The PDK used here is IHP SG13G2 with a modified .lib file: the timing, capacitance and power values were changed, while the .lef, .gds and wire RC files are unchanged. All results below are for the modified .lib, and differ from what the original PDK gives.

==> src/rtl/param_reg_file_pkg.sv <==
// Shared definitions for the parametrised register file: the function-bus
// encodings and the select-width helper.
package param_reg_file_pkg;

   localparam logic [2:0] FS_DEC  = 3'b000;
   localparam logic [2:0] FS_INC  = 3'b001;
   localparam logic [2:0] FS_LOAD = 3'b010;
   localparam logic [2:0] FS_CLR  = 3'b011;
   localparam logic [2:0] FS_LDL  = 3'b100;
   localparam logic [2:0] FS_LDH  = 3'b101;
   localparam logic [2:0] FS_SHL  = 3'b110;
   localparam logic [2:0] FS_HOLD = 3'b111;

   function automatic int clog2(input int n);
      int r;
      r = 0;
      for (int i = 0; i < 31; i++) begin
         if ((1 << i) < n) r = i + 1;
      end
      return r;
   endfunction

endpackage

==> src/rtl/param_reg_file_cell.sv <==
// One register of the file plus its sticky wrap flag; performs FunSel when En
// is high.
module param_reg_cell
   import param_reg_file_pkg::*;
#(
   parameter int WIDTH = 8
) (
   input  logic             Clock,
   input  logic             Reset,
   input  logic             En,
   input  logic [2:0]       FunSel,
   input  logic [WIDTH-1:0] I,
   output logic [WIDTH-1:0] Q,
   output logic             Wrap
);

   localparam int HALF = WIDTH / 2;

   logic [WIDTH-1:0] q_nxt;
   logic             wrap_nxt;

   always_comb begin
      q_nxt    = Q;
      wrap_nxt = Wrap;
      case (FunSel)
         FS_DEC: begin
            q_nxt = Q - WIDTH'(1);
            if (Q == '0) wrap_nxt = 1'b1;
         end
         FS_INC: begin
            q_nxt = Q + WIDTH'(1);
            if (&Q) wrap_nxt = 1'b1;
         end
         FS_LOAD: begin
            q_nxt    = I;
            wrap_nxt = 1'b0;
         end
         FS_CLR: begin
            q_nxt    = '0;
            wrap_nxt = 1'b0;
         end
         FS_LDL: begin
            q_nxt[HALF-1:0] = I[HALF-1:0];
            wrap_nxt        = 1'b0;
         end
         // the high half is loaded from the low half of the bus
         FS_LDH: begin
            q_nxt[WIDTH-1:HALF] = I[HALF-1:0];
            wrap_nxt            = 1'b0;
         end
         FS_SHL: begin
            q_nxt = {Q[WIDTH-2:0], 1'b0};
            if (Q[WIDTH-1]) wrap_nxt = 1'b1;
         end
         default: begin
         end
      endcase
   end

   always_ff @(posedge Clock or posedge Reset) begin
      if (Reset) begin
         Q    <= '0;
         Wrap <= 1'b0;
      end else if (En) begin
         Q    <= q_nxt;
         Wrap <= wrap_nxt;
      end
   end

endmodule

==> src/rtl/param_reg_file.sv <==
// NREGS x WIDTH register file: shared function bus with active-low per-register
// select, two combinational read ports and a zero detect on port A.
module param_reg_file
   import param_reg_file_pkg::*;
#(
   parameter  int WIDTH = 8,
   parameter  int NREGS = 4,
   localparam int SELW  = (clog2(NREGS) > 1) ? clog2(NREGS) : 1
) (
   input  logic             Clock,
   input  logic             Reset,
   input  logic [2:0]       FunSel,
   input  logic [NREGS-1:0] RegSel,
   input  logic [WIDTH-1:0] I,
   input  logic [SELW-1:0]  OutASel,
   input  logic [SELW-1:0]  OutBSel,
   output logic [WIDTH-1:0] OutA,
   output logic [WIDTH-1:0] OutB,
   output logic             ZeroA,
   output logic [NREGS-1:0] WrapFlags
);

   logic [WIDTH-1:0] regs [NREGS];

   for (genvar k = 0; k < NREGS; k++) begin : g_cell
      param_reg_cell #(
         .WIDTH (WIDTH)
      ) u_cell (
         .Clock  (Clock),
         .Reset  (Reset),
         .En     (~RegSel[k]),
         .FunSel (FunSel),
         .I      (I),
         .Q      (regs[k]),
         .Wrap   (WrapFlags[k])
      );
   end

   // Selects past the last register read as zero when NREGS is not a power of two.
   always_comb begin
      OutA = '0;
      OutB = '0;
      if (int'(OutASel) < NREGS) OutA = regs[OutASel];
      if (int'(OutBSel) < NREGS) OutB = regs[OutBSel];
   end

   assign ZeroA = (OutA == '0);

endmodule

==> config.mk <==
export PLATFORM = ihp-sg13g2
export DESIGN_NAME = param_reg_file
export DESIGN_NICKNAME = d
export VERILOG_FILES = /design/src/rtl/param_reg_file_pkg.sv /design/src/rtl/param_reg_file_cell.sv /design/src/rtl/param_reg_file.sv
export SDC_FILE = /design/constraint.sdc
export NUM_CORES = 1
export LEC_CHECK = 0
export ABC_AREA = 0
export BUFFER_PORTS_ARGS = -buffer_cell sg13g2_buf_2
export CAP_MARGIN = 20
export CORE_MARGIN = 35
export CORE_UTILIZATION = 45
export CTS_CLUSTER_DIAMETER = 200
export DETAILED_ROUTE_END_ITERATION = 8
export LIB_FILES = /design/modified/sg13g2_stdcell_typ_1p20V_25C.lib
export PLACE_DENSITY_LB_ADDON = 0.3
export SKIP_LAST_GASP = 1
export SYNTH_ARGS = -nofsm -noshare
export SYNTH_HDL_FRONTEND = slang
export SYNTH_SLANG_ARGS = --single-unit
==> constraint.sdc <==
create_clock -name Clock -period 2.86 [get_ports Clock]
set_clock_uncertainty 0.1 [all_clocks]
set_input_delay 0.429 -clock Clock [delete_from_list [all_inputs] [get_ports Clock]]
set_output_delay 0.429 -clock Clock [all_outputs]
set_load 0.1 [all_outputs]
==> ihp-sg13g2_excerpts/config.mk <==
# Some lines of ihp-sg13g2/config.mk
# A value set with ?= is a default, which the design's own settings replace.
export DONT_USE_CELLS += \
sg13g2_lgcp_1 \
sg13g2_sighold \
sg13g2_slgcp_1 \
sg13g2_dfrbp_2
export IO_PLACER_V ?= Metal2
export IO_PLACER_H ?= Metal3
export MIN_ROUTING_LAYER    ?= Metal2
export MAX_ROUTING_LAYER    ?= Metal5
==> ihp-sg13g2_excerpts/tech.lef <==
# Some lines of ihp-sg13g2/lef/sg13g2_tech.lef
LAYER Metal1
  TYPE ROUTING ;
  DIRECTION HORIZONTAL ;
  PITCH 0.42 ;
  WIDTH 0.16 ;
END Metal1
LAYER Metal2
  TYPE ROUTING ;
  DIRECTION VERTICAL ;
  PITCH 0.48 ;
  WIDTH 0.20 ;
END Metal2
LAYER Metal3
  TYPE ROUTING ;
  DIRECTION HORIZONTAL ;
  PITCH 0.42 ;
  WIDTH 0.20 ;
END Metal3
LAYER Metal4
  TYPE ROUTING ;
  DIRECTION VERTICAL ;
  PITCH 0.48 ;
  WIDTH 0.20 ;
END Metal4
LAYER Metal5
  TYPE ROUTING ;
  DIRECTION HORIZONTAL ;
  PITCH 0.42 ;
  WIDTH 0.20 ;
END Metal5
# Some lines of ihp-sg13g2/lef/sg13g2_stdcell.lef
SITE CoreSite
  CLASS CORE ;
  SIZE 0.48 BY 3.78 ;
END CoreSite
==> ihp-sg13g2_excerpts/setRC.tcl <==
# Some lines of ihp-sg13g2/setRC.tcl
# Resistance in kohm and capacitance in pF, per um of wire. Final timing uses extracted values instead.
set_layer_rc -layer Metal2 -resistance 2.53519E-03 -capacitance 1.69121E-04
set_layer_rc -layer Metal3 -resistance 1.54329E-03 -capacitance 1.82832E-04
set_layer_rc -layer Metal4 -resistance 6.31424E-04 -capacitance 1.66454E-04
set_layer_rc -layer Metal5 -resistance 6.84051E-04 -capacitance 8.57431E-05
set_wire_rc -signal -resistance 2.07259E-03 -capacitance 1.73072E-04
set_wire_rc -clock -resistance 2.48603E-03 -capacitance 1.44812E-04
==> ihp-sg13g2_excerpts/modified/cells.lib <==
/* Modified .lib (not the original IHP SG13G2 values) */
/* An excerpt, not the whole library; the values are the modified ones that the flow read. It holds,
   for a selection of cell families, the type with the most instances after synthesis of run 1. Some
   cells of the worst setup path after synthesis of run 1 are included. Some of that path's arcs
   have their delay table, with only the index points near the path's slews and loads. Where several
   tables fit an arc's edges, the slowest sets its delay; tables that set no delay on this path are
   left out. The other tables are samples, cut to their first index points. Everything else is left
   out. */
/* /design/modified/sg13g2_stdcell_typ_1p20V_25C.lib (modified) */
library (sg13g2_stdcell_typ_1p20V_25C) {
  delay_model : table_lookup;
  capacitive_load_unit (1,pf);
  leakage_power_unit : "1pW";
  time_unit : "1ns";
  voltage_unit : "1V";
  input_threshold_pct_fall : 50;
  input_threshold_pct_rise : 50;
  nom_voltage : 1.2;
  output_threshold_pct_fall : 50;
  output_threshold_pct_rise : 50;
  slew_lower_threshold_pct_fall : 20;
  slew_lower_threshold_pct_rise : 20;
  slew_upper_threshold_pct_fall : 80;
  slew_upper_threshold_pct_rise : 80;
  power_lut_template (POWER_7x7ds1) {
    variable_1 : input_transition_time;
    variable_2 : total_output_net_capacitance;
  }
  lu_table_template (TIMING_DELAY_7x7ds1) {
    variable_1 : input_net_transition;
    variable_2 : total_output_net_capacitance;
  }
  power_lut_template (passive_POWER_7x1ds1) {
    variable_1 : input_transition_time;
  }
  cell (sg13g2_a21oi_1) {
    area : 9.072;
    cell_leakage_power : 246.126;
    pin (Y) {
      direction : "output";
      function : "!((A1*A2)+B1)";
      timing () {
        related_pin : "A1";
        timing_sense : negative_unate;
        timing_type : combinational;
        cell_rise (TIMING_DELAY_7x7ds1) {
          index_1 ("0.0186, 0.0966, 0.174");
          index_2 ("0.001, 0.0234, 0.039");
          values ( \
            "0.0769327, 0.293073, 0.440727", \
            "0.119142, 0.346306, 0.494655", \
            "0.142248, 0.391061, 0.541298" \
          );
        }
      }
    }
    pin (A1) {
      direction : "input";
      capacitance : 0.00271253;
    }
    pin (A2) {
      direction : "input";
      capacitance : 0.00274454;
    }
    pin (B1) {
      direction : "input";
      capacitance : 0.00259046;
    }
  }
  cell (sg13g2_and2_1) {
    area : 9.072;
    cell_leakage_power : 301.366;
    pin (X) {
      direction : "output";
      function : "(A*B)";
      timing () {
        related_pin : "B";
        timing_sense : positive_unate;
        timing_type : combinational;
        cell_rise (TIMING_DELAY_7x7ds1) {
          index_1 ("0.174, 0.3294");
          index_2 ("0.039, 0.0648, 0.108");
          values ( \
            "0.341846, 0.445203, 0.617455", \
            "0.38915, 0.492447, 0.665097" \
          );
        }
      }
    }
    pin (A) {
      direction : "input";
      capacitance : 0.00259341;
    }
    pin (B) {
      direction : "input";
      capacitance : 0.00258684;
    }
  }
  cell (sg13g2_buf_1) {
    area : 7.2576;
    cell_leakage_power : 212.912;
    pin (X) {
      direction : "output";
      function : "A";
      timing () {
        related_pin : "A";
        timing_sense : positive_unate;
        timing_type : combinational;
        cell_rise (TIMING_DELAY_7x7ds1) {
          index_1 ("0.0186, 0.0966");
          index_2 ("0.0648, 0.108, 0.18");
          values ( \
            "0.34392, 0.522944, 0.821315", \
            "0.394388, 0.573686, 0.871912" \
          );
        }
      }
    }
    pin (A) {
      direction : "input";
      capacitance : 0.00262553;
    }
  }
  cell (sg13g2_dfrbpq_1) {
    area : 48.9888;
    cell_leakage_power : 740.248;
    pin (Q) {
      direction : "output";
      function : "IQ";
      timing () {
        related_pin : "CLK";
        timing_sense : non_unate;
        timing_type : rising_edge;
        cell_rise (TIMING_DELAY_7x7ds1) {
          index_1 ("0.0186, 0.0966, 0.174");
          index_2 ("0.001, 0.0234, 0.039");
          values ( \
            "0.176633, 0.250358, 0.299305", \
            "0.219088, 0.293463, 0.342541", \
            "0.248094, 0.322332, 0.371398" \
          );
        }
      }
    }
    pin (CLK) {
      direction : "input";
      capacitance : 0.00321283;
      internal_power () {
        rise_power (passive_POWER_7x1ds1) {
          index_1 ("0.0186, 0.0966");
          values ( \
            "0.0100526, 0.00970106" \
          );
        }
      }
    }
    pin (D) {
      direction : "input";
      capacitance : 0.00164676;
    }
    pin (RESET_B) {
      direction : "input";
      capacitance : 0.00590053;
    }
    ff (IQ,IQN) {
      clear : "RESET_B'";
      clocked_on : "CLK";
      next_state : "D";
    }
  }
  cell (sg13g2_inv_1) {
    area : 5.4432;
    cell_leakage_power : 88.2045;
    pin (Y) {
      direction : "output";
      function : "!(A)";
      timing () {
        related_pin : "A";
        timing_sense : negative_unate;
        timing_type : combinational;
        cell_rise (TIMING_DELAY_7x7ds1) {
          index_1 ("0.0186, 0.0966, 0.174");
          index_2 ("0.001, 0.0234, 0.039");
          values ( \
            "0.0263228, 0.108668, 0.164015", \
            "0.0509868, 0.163045, 0.220598", \
            "0.0633079, 0.206118, 0.270383" \
          );
        }
      }
    }
    pin (A) {
      direction : "input";
      capacitance : 0.00392841;
    }
  }
  cell (sg13g2_mux4_1) {
    area : 38.1024;
    cell_leakage_power : 1069.44;
    pin (X) {
      direction : "output";
      function : "(A0*(!S0*!S1))+(A1*(S0*!S1))+(A2*(!S0*S1))+(A3*(S0*S1))";
      timing () {
        related_pin : "S0";
        timing_sense : negative_unate;
        timing_type : combinational;
        when : "(A2 * !A3 * S1)";
        cell_fall (TIMING_DELAY_7x7ds1) {
          index_1 ("0.3294, 0.6408");
          index_2 ("0.039, 0.0648, 0.108");
          values ( \
            "0.375395, 0.42997, 0.517343", \
            "0.425487, 0.479912, 0.567331" \
          );
        }
      }
      internal_power () {
        related_pin : "S1";
        rise_power (POWER_7x7ds1) {
          index_1 ("0.0186, 0.0966");
          index_2 ("0.001, 0.0234");
          values ( \
            "0.00728774, 0.00758096", \
            "0.00757527, 0.00793042" \
          );
        }
      }
    }
    pin (A0) {
      direction : "input";
      capacitance : 0.00353365;
    }
    pin (A1) {
      direction : "input";
      capacitance : 0.00350487;
    }
    pin (A2) {
      direction : "input";
      capacitance : 0.00353193;
    }
    pin (A3) {
      direction : "input";
      capacitance : 0.00361037;
    }
    pin (S0) {
      direction : "input";
      capacitance : 0.010476;
    }
    pin (S1) {
      direction : "input";
      capacitance : 0.00637292;
    }
  }
  cell (sg13g2_nand2_1) {
    area : 7.2576;
    cell_leakage_power : 95.8698;
    pin (Y) {
      direction : "output";
      function : "!(A*B)";
      timing () {
        related_pin : "A";
        timing_sense : negative_unate;
        timing_type : combinational;
        cell_rise (TIMING_DELAY_7x7ds1) {
          index_1 ("0.0186, 0.0966, 0.174");
          index_2 ("0.001, 0.0234");
          values ( \
            "0.0215821, 0.0825173", \
            "0.0415203, 0.123037", \
            "0.0514703, 0.155143" \
          );
        }
      }
    }
    pin (A) {
      direction : "input";
      capacitance : 0.00305909;
    }
    pin (B) {
      direction : "input";
      capacitance : 0.00315681;
    }
  }
  cell (sg13g2_nor2_1) {
    area : 7.2576;
    cell_leakage_power : 106.971;
    pin (Y) {
      direction : "output";
      function : "!(A+B)";
    }
    pin (A) {
      direction : "input";
      capacitance : 0.00307109;
    }
    pin (B) {
      direction : "input";
      capacitance : 0.00294825;
    }
  }
  cell (sg13g2_nor4_1) {
    area : 10.8864;
    pin (Y) {
      direction : "output";
      function : "!(A+B+C+D)";
      timing () {
        related_pin : "A";
        timing_sense : negative_unate;
        timing_type : combinational;
        cell_rise (TIMING_DELAY_7x7ds1) {
          index_1 ("0.174, 0.3294, 0.6408");
          index_2 ("0.001, 0.0234");
          values ( \
            "0.192775, 0.522138", \
            "0.220844, 0.563833", \
            "0.254812, 0.633476" \
          );
        }
      }
    }
    pin (A) {
      direction : "input";
      capacitance : 0.00301662;
    }
    pin (B) {
      direction : "input";
      capacitance : 0.00303303;
    }
    pin (C) {
      direction : "input";
      capacitance : 0.00300205;
    }
    pin (D) {
      direction : "input";
      capacitance : 0.00286092;
    }
  }
  cell (sg13g2_o21ai_1) {
    area : 9.072;
    cell_leakage_power : 244.415;
    pin (Y) {
      direction : "output";
      function : "!((A1+A2)*B1)";
      timing () {
        related_pin : "A1";
        timing_sense : negative_unate;
        timing_type : combinational;
        cell_rise (TIMING_DELAY_7x7ds1) {
          index_1 ("0.0186, 0.0966");
          index_2 ("0.001, 0.0234");
          values ( \
            "0.106278, 0.355567", \
            "0.151604, 0.407091" \
          );
        }
      }
      internal_power () {
        related_pin : "B1";
        rise_power (POWER_7x7ds1) {
          index_1 ("0.0186, 0.0966, 0.174");
          index_2 ("0.001, 0.0234");
          values ( \
            "0.00167436, 0.0021821", \
            "0.00152273, 0.00194875", \
            "0.00166932, 0.00180573" \
          );
        }
      }
    }
    pin (A1) {
      direction : "input";
      capacitance : 0.00374242;
    }
    pin (A2) {
      direction : "input";
      capacitance : 0.00370807;
    }
    pin (B1) {
      direction : "input";
      capacitance : 0.00356269;
    }
  }
  cell (sg13g2_or2_1) {
    area : 9.072;
    cell_leakage_power : 213.705;
    pin (X) {
      direction : "output";
      function : "(A+B)";
      timing () {
        related_pin : "A";
        timing_sense : positive_unate;
        timing_type : combinational;
        cell_rise (TIMING_DELAY_7x7ds1) {
          index_1 ("0.0186, 0.0966, 0.174");
          index_2 ("0.001, 0.0234");
          values ( \
            "0.0935687, 0.203086", \
            "0.15526, 0.265646", \
            "0.195045, 0.306874" \
          );
        }
      }
    }
    pin (A) {
      direction : "input";
      capacitance : 0.00229594;
    }
    pin (B) {
      direction : "input";
      capacitance : 0.00213632;
    }
  }
  cell (sg13g2_xnor2_1) {
    area : 14.5152;
    cell_leakage_power : 315.523;
    pin (Y) {
      direction : "output";
      function : "!(A^B)";
      timing () {
        related_pin : "A";
        timing_sense : non_unate;
        timing_type : combinational;
        cell_rise (TIMING_DELAY_7x7ds1) {
          index_1 ("0.0186, 0.0966, 0.174");
          index_2 ("0.001, 0.0234");
          values ( \
            "0.084314, 0.288943", \
            "0.127004, 0.338804", \
            "0.153523, 0.381869" \
          );
        }
      }
    }
    pin (A) {
      direction : "input";
      capacitance : 0.00500339;
    }
    pin (B) {
      direction : "input";
      capacitance : 0.0045286;
    }
  }
}
(results with the modified .lib)
# Use of the excerpt's cells after synthesis of run 1
[synth_cell_usage]
columns = ["lib_cell", "n", "area_um2"]
rows = [
  ["o21ai_1", 68, 616.9],
  ["a21oi_1", 60, 544.3],
  ["nor2_1", 53, 384.7],
  ["dfrbpq_1", 36, 1763.6],
  ["nand2_1", 34, 246.8],
  ["buf_1", 30, 217.7],
  ["inv_1", 23, 125.2],
  ["mux4_1", 16, 609.6],
  ["xnor2_1", 10, 145.2],
  ["and2_1", 10, 90.7],
  ["or2_1", 10, 90.7],
  ["nor4_1", 9, 98.0],
  ["types not in the excerpt (21)", 177, 2075.0],
  ["total", 536, 7008.4],
]

# Worst setup path after synthesis of run 1, arc by arc
# Ideal clock, no wire load.
[synth_path_start]
path_type = "input to output"
input_arrival_ns = 0.4290
[synth_path_arcs]
columns = ["lib_cell", "arc", "edges", "input_slew_ns", "fanout", "output_load_pF", "cell_delay_ns", "t_out_ns"]
rows = [
  ["buf_1", "A->X", "rise->rise", 0.0000, 8, 0.0999, 0.4772, 0.9062],
  ["mux4_1", "S0->X", "rise->fall", 0.6144, 2, 0.1030, 0.5531, 1.4593],
  ["nor4_1", "A->Y", "fall->rise", 0.2991, 1, 0.0026, 0.2403, 1.6996],
  ["and2_1", "B->X", "rise->rise", 0.1771, 1, 0.1000, 0.5865, 2.2861],
]
[synth_capture]
arrival_ns = 2.2861
t_required_ns = 2.3310
setup_slack_ns = 0.0449

(results with the modified .lib)
==> flow_metrics.env, run 1 <==
export IMPL_layout_cells_most_common="o21ai_1"
export IMPL_peakVddDrop_mv=2.78
export IMPL_fillers=946
export IMPL_fin_setup_tns_ns=0
export IMPL_synth_top_area_cell="dfrbpq_1"
export IMPL_rr_worst_depth=6
export IMPL_cts_buffer_depth=2
export IMPL_min_to="g_cell[0].u_cell.Wrap$_DFFE_PP0P_"
export IMPL_post_cts_resize_count=0
export IMPL_wl_um=18600
export IMPL_comb_power_share=0.426
export IMPL_grt_pass1_wl_um=28400
export IMPL_crit_slowest_cell="buf_2"
export IMPL_grt_use_total=0.0638
export IMPL_whs_ns=0.253
export IMPL_tightest_slew_ns=0.554
export IMPL_critPathMaxFanout=8
export IMPL_drive_gt1_frac=0.111
export IMPL_ys_seq_area_frac=0.252
export IMPL_start_kind="input pin"
export IMPL_holdPathStages=1
export IMPL_reg2reg_to="g_cell[2].u_cell.Q[7]$_DFFE_PP0P_"
export IMPL_htreeDepth=3
export IMPL_power_share_switching=0.439
export IMPL_nNetsFinal=597
export IMPL_cts_root_buf="buf_4"
export IMPL_taps=0
export IMPL_slew_violations=0
export IMPL_rsz0062_at_grt="false"
export IMPL_hold_path_class="reg2reg"
export IMPL_synthTopCellsByArea="dfrbpq_1 (25%), o21ai_1 (8.8%), mux4_1 (8.7%), a21oi_1 (7.8%), nor2_1 (5.5%)"
export IMPL_cts_tree="built"
export IMPL_p_seq_frac=0.445
export IMPL_area_delta_synth_final_pct=3.29
export IMPL_hold_viol=0
export IMPL_core_region_area_um2=15000
export IMPL_dieArea_um2=37900
export IMPL_die_h_um=195
export IMPL_grt_max_degree=9
export IMPL_required_ns=2.33
export IMPL_dr_pass1_iters=4
export IMPL_n_antenna_cell=0
export IMPL_power_density_nw_per_um2=262
export IMPL_p_clk_frac=0.129
export IMPL_fmaxAchievable_mhz=404
export IMPL_r2r_slack_ns=0.71
export IMPL_worstReg2RegStart="g_cell[2].u_cell.Q[0]$_DFFE_PP0P_"
export IMPL_numCtsBuffers=9
export IMPL_arrival_ns=1.95
export IMPL_netlist_area_leader_share=0.252
export IMPL_cap_violations=0
export IMPL_numPortBuffers=41
export IMPL_start_util=0.466
export IMPL_wl_per_cell_um=32.1
export IMPL_hold_start="g_cell[0].u_cell.Wrap$_DFFE_PP0P_"
export IMPL_via_count=4222
export IMPL_maxSlewHeadroom=0.779
export IMPL_status="complete, no violations"
export IMPL_crit_type="in2out"
export IMPL_cts_setup_buffers=0
export IMPL_drc=0
export IMPL_crit_chain="buf_2, mux4_1, nor4_1, and2_1, buf_2"
export IMPL_layout_common_cells="o21ai_1 (68), a21oi_1 (60), nor2_1 (53)"
export IMPL_period_minus_slack_ns=2.47
export IMPL_antenna_found_initial=0
export IMPL_p_sw_uw=835
export IMPL_critical_path_top_delay_family="buffers and inverters"
export IMPL_cts_sinks=36
export IMPL_cp_end_kind="primary output"
export IMPL_place_congestion=0.497
export IMPL_critPathBufInv=2
export IMPL_ioPinCount=42
export IMPL_rows=32
export IMPL_grt_pass1_vias=4060
export IMPL_p_leak_nw=1170
export IMPL_dp_hpwl_um=14800
export IMPL_clk_latency_ns=0.38
export IMPL_clk_pin_slew_ns=0.06
export IMPL_max_stage_delay_ns=0.35
export IMPL_syn_inst=536
export IMPL_crit_path_frequent_cell="buf_2"
export IMPL_die_w_um=195
export IMPL_syn_avg_cell_area_um2=13.1
export IMPL_first_iter_violations=231
export IMPL_setup_viol=0
export IMPL_fin_crit_sh=0.865
export IMPL_fanout_violations=0
export IMPL_hold_buffers=0
export IMPL_syn_cell_area_um2=7010
export IMPL_synth_cell_types=33
export IMPL_yosys_warnings=1
export IMPL_syn_nets=557
export IMPL_p_int_mw=1.06
export IMPL_ys_ff_latch=36
export IMPL_via_per_inst=7.30
export IMPL_ant_nets=0
export IMPL_gr_total_overflow=0
[worst reg2reg max path, stage delays in order, from the launching register on]
cell	delay (ns)
dfrbpq_1	0.31
or4_1	0.53
or3_1	0.40
o21ai_1	0.25
o21ai_1	0.13
o21ai_1	0.19
o21ai_1	0.11
[power groups by stage]
stage	clock network (mW)	registers, mW	logic, mW
global route	0.266	0.859	0.868
CTS	0.250	0.844	0.805
floorplan	0	0.783	0.715
detailed placement	0	0.856	0.802
global placement	0	0.853	0.796
finish	0.245	0.845	0.810
[metal layers]
metal   wire length [µm]  GRT usage  part of all wire
Metal2              8580      0.155              0.46
Metal3              8640      0.105              0.47
Metal4              1350   0.000674             0.073
Metal5                 0          0                 0
[final cells by class]
| cell class | count | area, µm² | area share |
|---|---|---|---|
| clock buffers | 13 | 167 | 0.0231 |
| inverters | 23 | 125 | 0.0173 |
| multi-input cells | 410 | 4400 | 0.608 |
| flip-flops and latches | 36 | 1760 | 0.244 |
| repair buffers | 96 | 784 | 0.108 |
[cells in the mapped netlist, drive strengths merged]
cell,instances
nor4,11
and4,3
o21ai,68
or3,2
mux2,5
nand3b,1
mux4,16
a21o,13
nand2,34
dfrbpq,36
a221oi,9
or4,8
nand2b,15
xnor2,10
nor3,21
a22oi,17
and2,10
nor2b,16
buf,67
nor2,53
inv,23
a21oi,60
nand3,22
and3,3
nand4,2
or2,11
[per-stage QoR]
step | utilization | worst slack (ns) | std cells | instance area (µm²) | power [mW]
final | 0.481 | 0.385 | 578 | 7240 | 1.90
after global routing | 0.481 | 0.242 | 578 | 7240 | 1.99
after CTS | 0.481 | 0.312 | 578 | 7240 | 1.90
after detailed placement | 0.470 | 0.311 | 565 | 7070 | 1.66
after global placement | 0.470 | 0.315 | 565 | 7070 | 1.65
after floorplan | - | 0.0449 | 536 | 7010 | 1.50
[flip-flops by register name, summed over array words and instances, names as in the netlist]
signal              cells
g_cell.u_cell.Q        32
g_cell.u_cell.Wrap      4
[worst max path at each step]
stage	start	endpoint	slack (ns)	cells after the start
after floorplan	OutASel[1]	ZeroA	0.04	4
after global placement	OutASel[1]	ZeroA	0.32	5
after detailed placement	OutASel[1]	ZeroA	0.31	5
after CTS	OutASel[1]	ZeroA	0.31	5
after global routing	g_cell[1].u_cell.Q[4]$_DFFE_PP0P_	ZeroA	0.24	5
final	OutASel[1]	ZeroA	0.39	5
[cell families (layout without fill, tap and decap cells)]
kind of cell	Yosys count	in the layout	synth area share
simple gates	212	212	0.273
compound gates	167	167	0.234
buf+inv	90	132	0.121
flops	36	36	0.252
mux	21	21	0.0999
xor+xnor	10	10	0.0207
(Power assumes the default switching activity.)
==> run 2, diff against run 1 <==
Settings changed: SYNTH_HIERARCHICAL from default to 1.
(results with the modified .lib)
==> flow_metrics.env, run 2 <==
export IMPL_slew_violations=0
export IMPL_htreeDepth=3
export IMPL_fin_util=0.510
export IMPL_antenna_found_initial=0
export IMPL_tightest_slew_ns=0.445
export IMPL_largest_register_ffs=32
export IMPL_numPortBuffers=41
export IMPL_first_iter_violations=340
export IMPL_fin_setup_tns_ns=0
export IMPL_yosys_most_used_dff="dfrbpq_1"
export IMPL_dp_hpwl_um=16000
export IMPL_grt_pass1_vias=4449
export IMPL_grt_use_total=0.0663
export IMPL_n_antenna_cell=0
export IMPL_fin_crit_sh=0.844
export IMPL_wl_metal2_um=9700
export IMPL_clk_latency_ns=0.40
export IMPL_stdcell_count=648
export IMPL_dp_cells=635
export IMPL_grt_busiest_layer="Metal2"
export IMPL_fanout_violations=0
export IMPL_status="complete, no violations"
export IMPL_clk_pin_slew_ns=0.07
export IMPL_cts_sinks=36
export IMPL_synthTopCellsByCount="nand2_1 (52), inv_1 (48), a21oi_1 (40), o21ai_1 (40)"
export IMPL_final_cell_area_um2=8270
export IMPL_core_region_area_um2=16200
export IMPL_synth_cell_types=32
export IMPL_cap_violations=0
export IMPL_synth_xor_area_share=0.0304
export IMPL_rsz0062_at_grt="false"
export IMPL_critPathBufInv=2
export IMPL_cts_root_buf="buf_4"
export IMPL_gr_total_overflow=0
export IMPL_drc=0
export IMPL_grt_pass1_wl_um=30600
export IMPL_rows=33
export IMPL_required_ns=2.33
export IMPL_synthTopCellsByArea="dfrbpq_1 (23%), mux4_1 (8.0%), mux2_1 (5.7%), a22oi_1 (5.1%), nand2_1 (4.9%)"
export IMPL_max_stage_delay_ns=0.34
export IMPL_wl_um=19800
export IMPL_synth_most_common_cell="nand2_1"
export IMPL_place_congestion=0.520
export IMPL_arrival_ns=1.89
export IMPL_synth_comb_area_leader="simple AND/OR/NAND/NOR gates"
export IMPL_grt_max_degree=9
export IMPL_crit_slowest_cell="buf_2"
export IMPL_cts_buffer_depth=2
export IMPL_critPathMaxFanout=8
export IMPL_hold_path_class="reg2reg"
export IMPL_syn_avg_cell_area_um2=13.8
export IMPL_die_w_um=200
export IMPL_use_metal3=0.103
export IMPL_layout_cells_most_common="buf_1"
export IMPL_synth_mux_area_frac=0.137
export IMPL_area_delta_synth_final_pct=8.29
export IMPL_synth_simple_area_share=0.312
export IMPL_placed_cell_area_um2=8110
export IMPL_fmaxAchievable_mhz=414
export IMPL_dr_pass1_iters=4
export IMPL_taps=0
export IMPL_ys_seq_area_frac=0.231
export IMPL_syn_nets=576
export IMPL_drive_gt1_frac=0.127
export IMPL_regMostFlops="g_cell.u_cell/Q"
export IMPL_ant_nets=0
export IMPL_yosys_warnings=7
export IMPL_syn_cell_area_um2=7640
export IMPL_peakVddDrop_mv=2.72
export IMPL_setup_viol=0
export IMPL_synth_top_area_cell="dfrbpq_1"
export IMPL_hold_viol=0
export IMPL_crit_path_frequent_cell="buf_2"
export IMPL_top_regs="g_cell.u_cell/Q: 32 flops, g_cell.u_cell/Wrap: 4 flops"
export IMPL_use_metal4=0.00231
export IMPL_period_minus_slack_ns=2.41
export IMPL_ioPinCount=42
export IMPL_cp_end_kind="primary output"
export IMPL_synth_compound_area_frac=0.203
export IMPL_via_count=4726
export IMPL_netlist_area_leader_share=0.231
export IMPL_layout_common_cells="buf_1 (57), nand2_1 (52), buf_2 (49)"
export IMPL_numCtsBuffers=9
export IMPL_start_kind="register"
export IMPL_cts_setup_buffers=0
export IMPL_p_leak_nw=1210
export IMPL_crit_chain="buf_2, mux4_1, nor4_2, and2_1, buf_2"
export IMPL_routed_wl_metal3_um=8710
export IMPL_syn_inst=555
export IMPL_wl_metal4_um=1410
export IMPL_metal2_usage=0.166
export IMPL_ys_ff_latch=36
export IMPL_via_per_inst=7.29
export IMPL_critical_path_top_delay_family="buffers and inverters"
export IMPL_nNetsFinal=667
export IMPL_start_util=0.471
export IMPL_wl_per_cell_um=30.6
export IMPL_maxSlewHeadroom=0.823
export IMPL_crit_type="reg2out"
export IMPL_post_cts_resize_count=0
export IMPL_die_h_um=200
export IMPL_power_density_nw_per_um2=241
export IMPL_dieArea_um2=40100
export IMPL_cts_tree="built"
export IMPL_hold_buffers=0
-- run 2: power breakdown --
group | switching, mW | internal (mW) | total (mW)
Clock | 0.141 | 0.0989 | 0.240
Combinational | 0.602 | 0.282 | 0.884
Sequential | 0.129 | 0.739 | 0.868
-- run 2: final timing paths --
| path | from | cells past startpoint | to | slack (ns) |
|---|---|---|---|---|
| worst max register to register | g_cell[1].u_cell/Q[0]$_DFFE_PP0P_ | 6 | g_cell[1].u_cell/Q[2]$_DFFE_PP0P_ | 0.85 |
| worst min-delay path | g_cell[0].u_cell/Wrap$_DFFE_PP0P_ | 1 | g_cell[0].u_cell/Wrap$_DFFE_PP0P_ | 0.25 |
| worst min register to register | g_cell[0].u_cell/Wrap$_DFFE_PP0P_ | 1 | g_cell[0].u_cell/Wrap$_DFFE_PP0P_ | 0.25 |
| min in group asynchronous | Reset | 2 | g_cell[0].u_cell/Q[7]$_DFFE_PP0P_ | 0.32 |
| worst max-delay path | g_cell[2].u_cell/Q[0]$_DFFE_PP0P_ | 5 | ZeroA | 0.45 |
| max in group asynchronous | Reset | 3 | g_cell[2].u_cell/Q[6]$_DFFE_PP0P_ | 1.81 |
-- run 2: cell type report --
cell class | instances | area, µm²
multi-input cells | 447 | 5210
clock buffers | 13 | 167
flip-flops and latches | 36 | 1760
inverters | 48 | 261
fillers | 973 | 7950
repair buffers | 104 | 869
-- run 2: kinds of logic after synthesis --
group,Yosys count
simple gates,243
mux,40
buf+inv,72
xor+xnor,16
flops,36
compound gates,148
-- run 2: worst reg2reg max path, stage delays in order (launching register included) --
cell	delay [ns]
dfrbpq_1	0.33
buf_1	0.32
or3_2	0.31
a21oi_1	0.12
nor4_1	0.30
a21o_1	0.29
a22oi_1	0.10
-- run 2: per-layer routing --
metal / vias to the layer above / share of wire
Metal1: 2267 / -
Metal2: 2204 / 0.49
Metal3: 251 / 0.44
Metal4: 4 / 0.071
Metal5: - / 0.00045
-- run 2: metrics by stage --
step                      power [mW]  hold WS (ns)  setup slack (ns)
after floorplan                 1.52         0.309             0.566
after global placement          1.74         0.230             0.485
after detailed placement        1.76         0.235             0.371
after CTS                       1.99         0.258             0.407
after global routing            2.10         0.271             0.311
final                           1.99         0.252             0.445
==> run 3, diff against run 2 <==
Clock period 2.86 ns to 1.9 ns, I/O delays scaled along.
(results with the modified .lib)
==> flow_metrics.env, run 3 (synthesis gave the netlist of run 2 again) <==
export IMPL_dp_cells=720
export IMPL_ioPinCount=42
export IMPL_drc=0
export IMPL_regMostFlops="g_cell.u_cell/Q"
export IMPL_cts_sinks=36
export IMPL_gr_total_overflow=0
export IMPL_area_delta_synth_final_pct=26.3
export IMPL_nNetsFinal=773
export IMPL_top_regs="g_cell.u_cell/Q: 32 flops, g_cell.u_cell/Wrap: 4 flops"
export IMPL_placed_cell_area_um2=8970
export IMPL_rsz0062_at_grt="true"
export IMPL_setup_viol=1
export IMPL_peakVddDrop_mv=3.47
export IMPL_via_per_inst=6.70
export IMPL_grt_pass1_vias=4787
export IMPL_cap_violations=0
export IMPL_grt_use_total=0.0693
export IMPL_arrival_ns=1.54
export IMPL_wl_um=21200
export IMPL_cts_tree="built"
export IMPL_maxSlewHeadroom=0.841
export IMPL_fmaxAchievable_mhz=518
export IMPL_core_region_area_um2=16200
export IMPL_layout_common_cells="buf_1 (125), nand2_1 (52), buf_2 (49)"
export IMPL_place_congestion=0.514
export IMPL_dieArea_um2=40100
export IMPL_via_count=5051
export IMPL_slew_violations=0
export IMPL_required_ns=1.51
export IMPL_fin_crit_sh=1.02
export IMPL_cp_end_kind="primary output"
export IMPL_clk_latency_ns=0.38
export IMPL_period_minus_slack_ns=1.93
export IMPL_drive_gt1_frac=0.184
export IMPL_dp_hpwl_um=16400
export IMPL_antenna_found_initial=0
export IMPL_n_antenna_cell=0
export IMPL_htreeDepth=3
export IMPL_clk_pin_slew_ns=0.07
export IMPL_start_kind="register"
export IMPL_largest_register_ffs=32
export IMPL_fanout_violations=0
export IMPL_dr_pass1_iters=5
export IMPL_cts_root_buf="buf_4"
export IMPL_hold_buffers=0
export IMPL_numPortBuffers=41
export IMPL_hold_path_class="in2async"
export IMPL_p_leak_nw=1030
export IMPL_cts_buffer_depth=2
export IMPL_grt_pass1_wl_um=32000
export IMPL_layout_cells_most_common="buf_1"
export IMPL_tightest_slew_ns=0.398
export IMPL_wl_per_cell_um=28.1
export IMPL_critPathMaxFanout=3
export IMPL_stdcell_count=754
export IMPL_die_w_um=200
export IMPL_power_density_nw_per_um2=336
export IMPL_die_h_um=200
export IMPL_start_util=0.471
export IMPL_first_iter_violations=318
export IMPL_worst_slack_ns=-0.0298
export IMPL_fin_setup_tns_ns=-0.0298
export IMPL_crit_type="reg2out"
export IMPL_hold_viol=0
export IMPL_grt_max_degree=9
export IMPL_pre_cts_slack_ns=-0.153
export IMPL_numCtsBuffers=9
export IMPL_status="finished with violations"
export IMPL_violations="setup timing"
export IMPL_ant_nets=0
export IMPL_fillers=943
export IMPL_taps=0
export IMPL_rows=33
export IMPL_final_cell_area_um2=9650
==> run 3: cell types whose count changed in the layout (fill, tap and decap cells not counted), sizes merged <==
cell / change
buf: +106
==> run 3: final timing paths <==
path	startpoint	endpoint	slack, ns	cells after the start
min in group Clock	g_cell[2].u_cell/Wrap$_DFFE_PP0P_	g_cell[2].u_cell/Wrap$_DFFE_PP0P_	0.25	1
setup reg to reg	g_cell[2].u_cell/Q[2]$_DFFE_PP0P_	g_cell[2].u_cell/Q[7]$_DFFE_PP0P_	0.04	8
hold reg to reg	g_cell[2].u_cell/Wrap$_DFFE_PP0P_	g_cell[2].u_cell/Wrap$_DFFE_PP0P_	0.25	1
max in group asynchronous	Reset	g_cell[1].u_cell/Q[2]$_DFFE_PP0P_	1.00	3
setup / recovery	g_cell[1].u_cell/Q[3]$_DFFE_PP0P_	ZeroA	-0.03	5
hold / removal	Reset	g_cell[1].u_cell/Q[5]$_DFFE_PP0P_	0.19	2
==> run 3: routing by layer <==
layer | wire [µm] | share of wire | vias up | GRT usage
Metal1 | - | - | 2492 | -
Metal2 | 10400 | 0.49 | 2318 | 0.174
Metal3 | 9200 | 0.43 | 235 | 0.108
Metal4 | 1480 | 0.070 | 6 | 0.00176
Metal5 | 45 | 0.0021 | - | 0
==> run 3: layout make-up <==
cell class              count  area, µm²  area share
clock buffers              13        167      0.0173
multi-input cells         447       5230       0.542
flip-flops and latches     36       1790       0.186
inverters                  48        261      0.0271
repair buffers            210       2200       0.228
==> run 3: what timing repair did <==
item,in CTS,in global routing
pin swaps,3,12
setup buffers,18,5
resized for setup,35,22
endpoints found under the setup margin,8,25
==> run 3: per-stage QoR <==
step	hold slack, ns	util	power, mW
floorplan	0.309	-	2.29
global placement	0.234	0.553	2.70
detailed placement	0.233	0.553	2.72
CTS	0.180	0.583	3.19
global route	0.183	0.595	3.41
finish	0.186	0.595	3.24
==> run 3: power by group <==
part	internal [mW]	switching, mW	total (mW)
Combinational	0.575	0.995	1.57
Clock	0.149	0.215	0.365
Sequential	1.13	0.176	1.30
Total	1.85	1.39	3.24
==> run 3: critical path: stages, from the launching register on <==
cell      delay (ns)
dfrbpq_2        0.25
buf_8           0.13
mux4_1          0.19
nor4_2          0.16
and2_2          0.26
buf_16          0.17
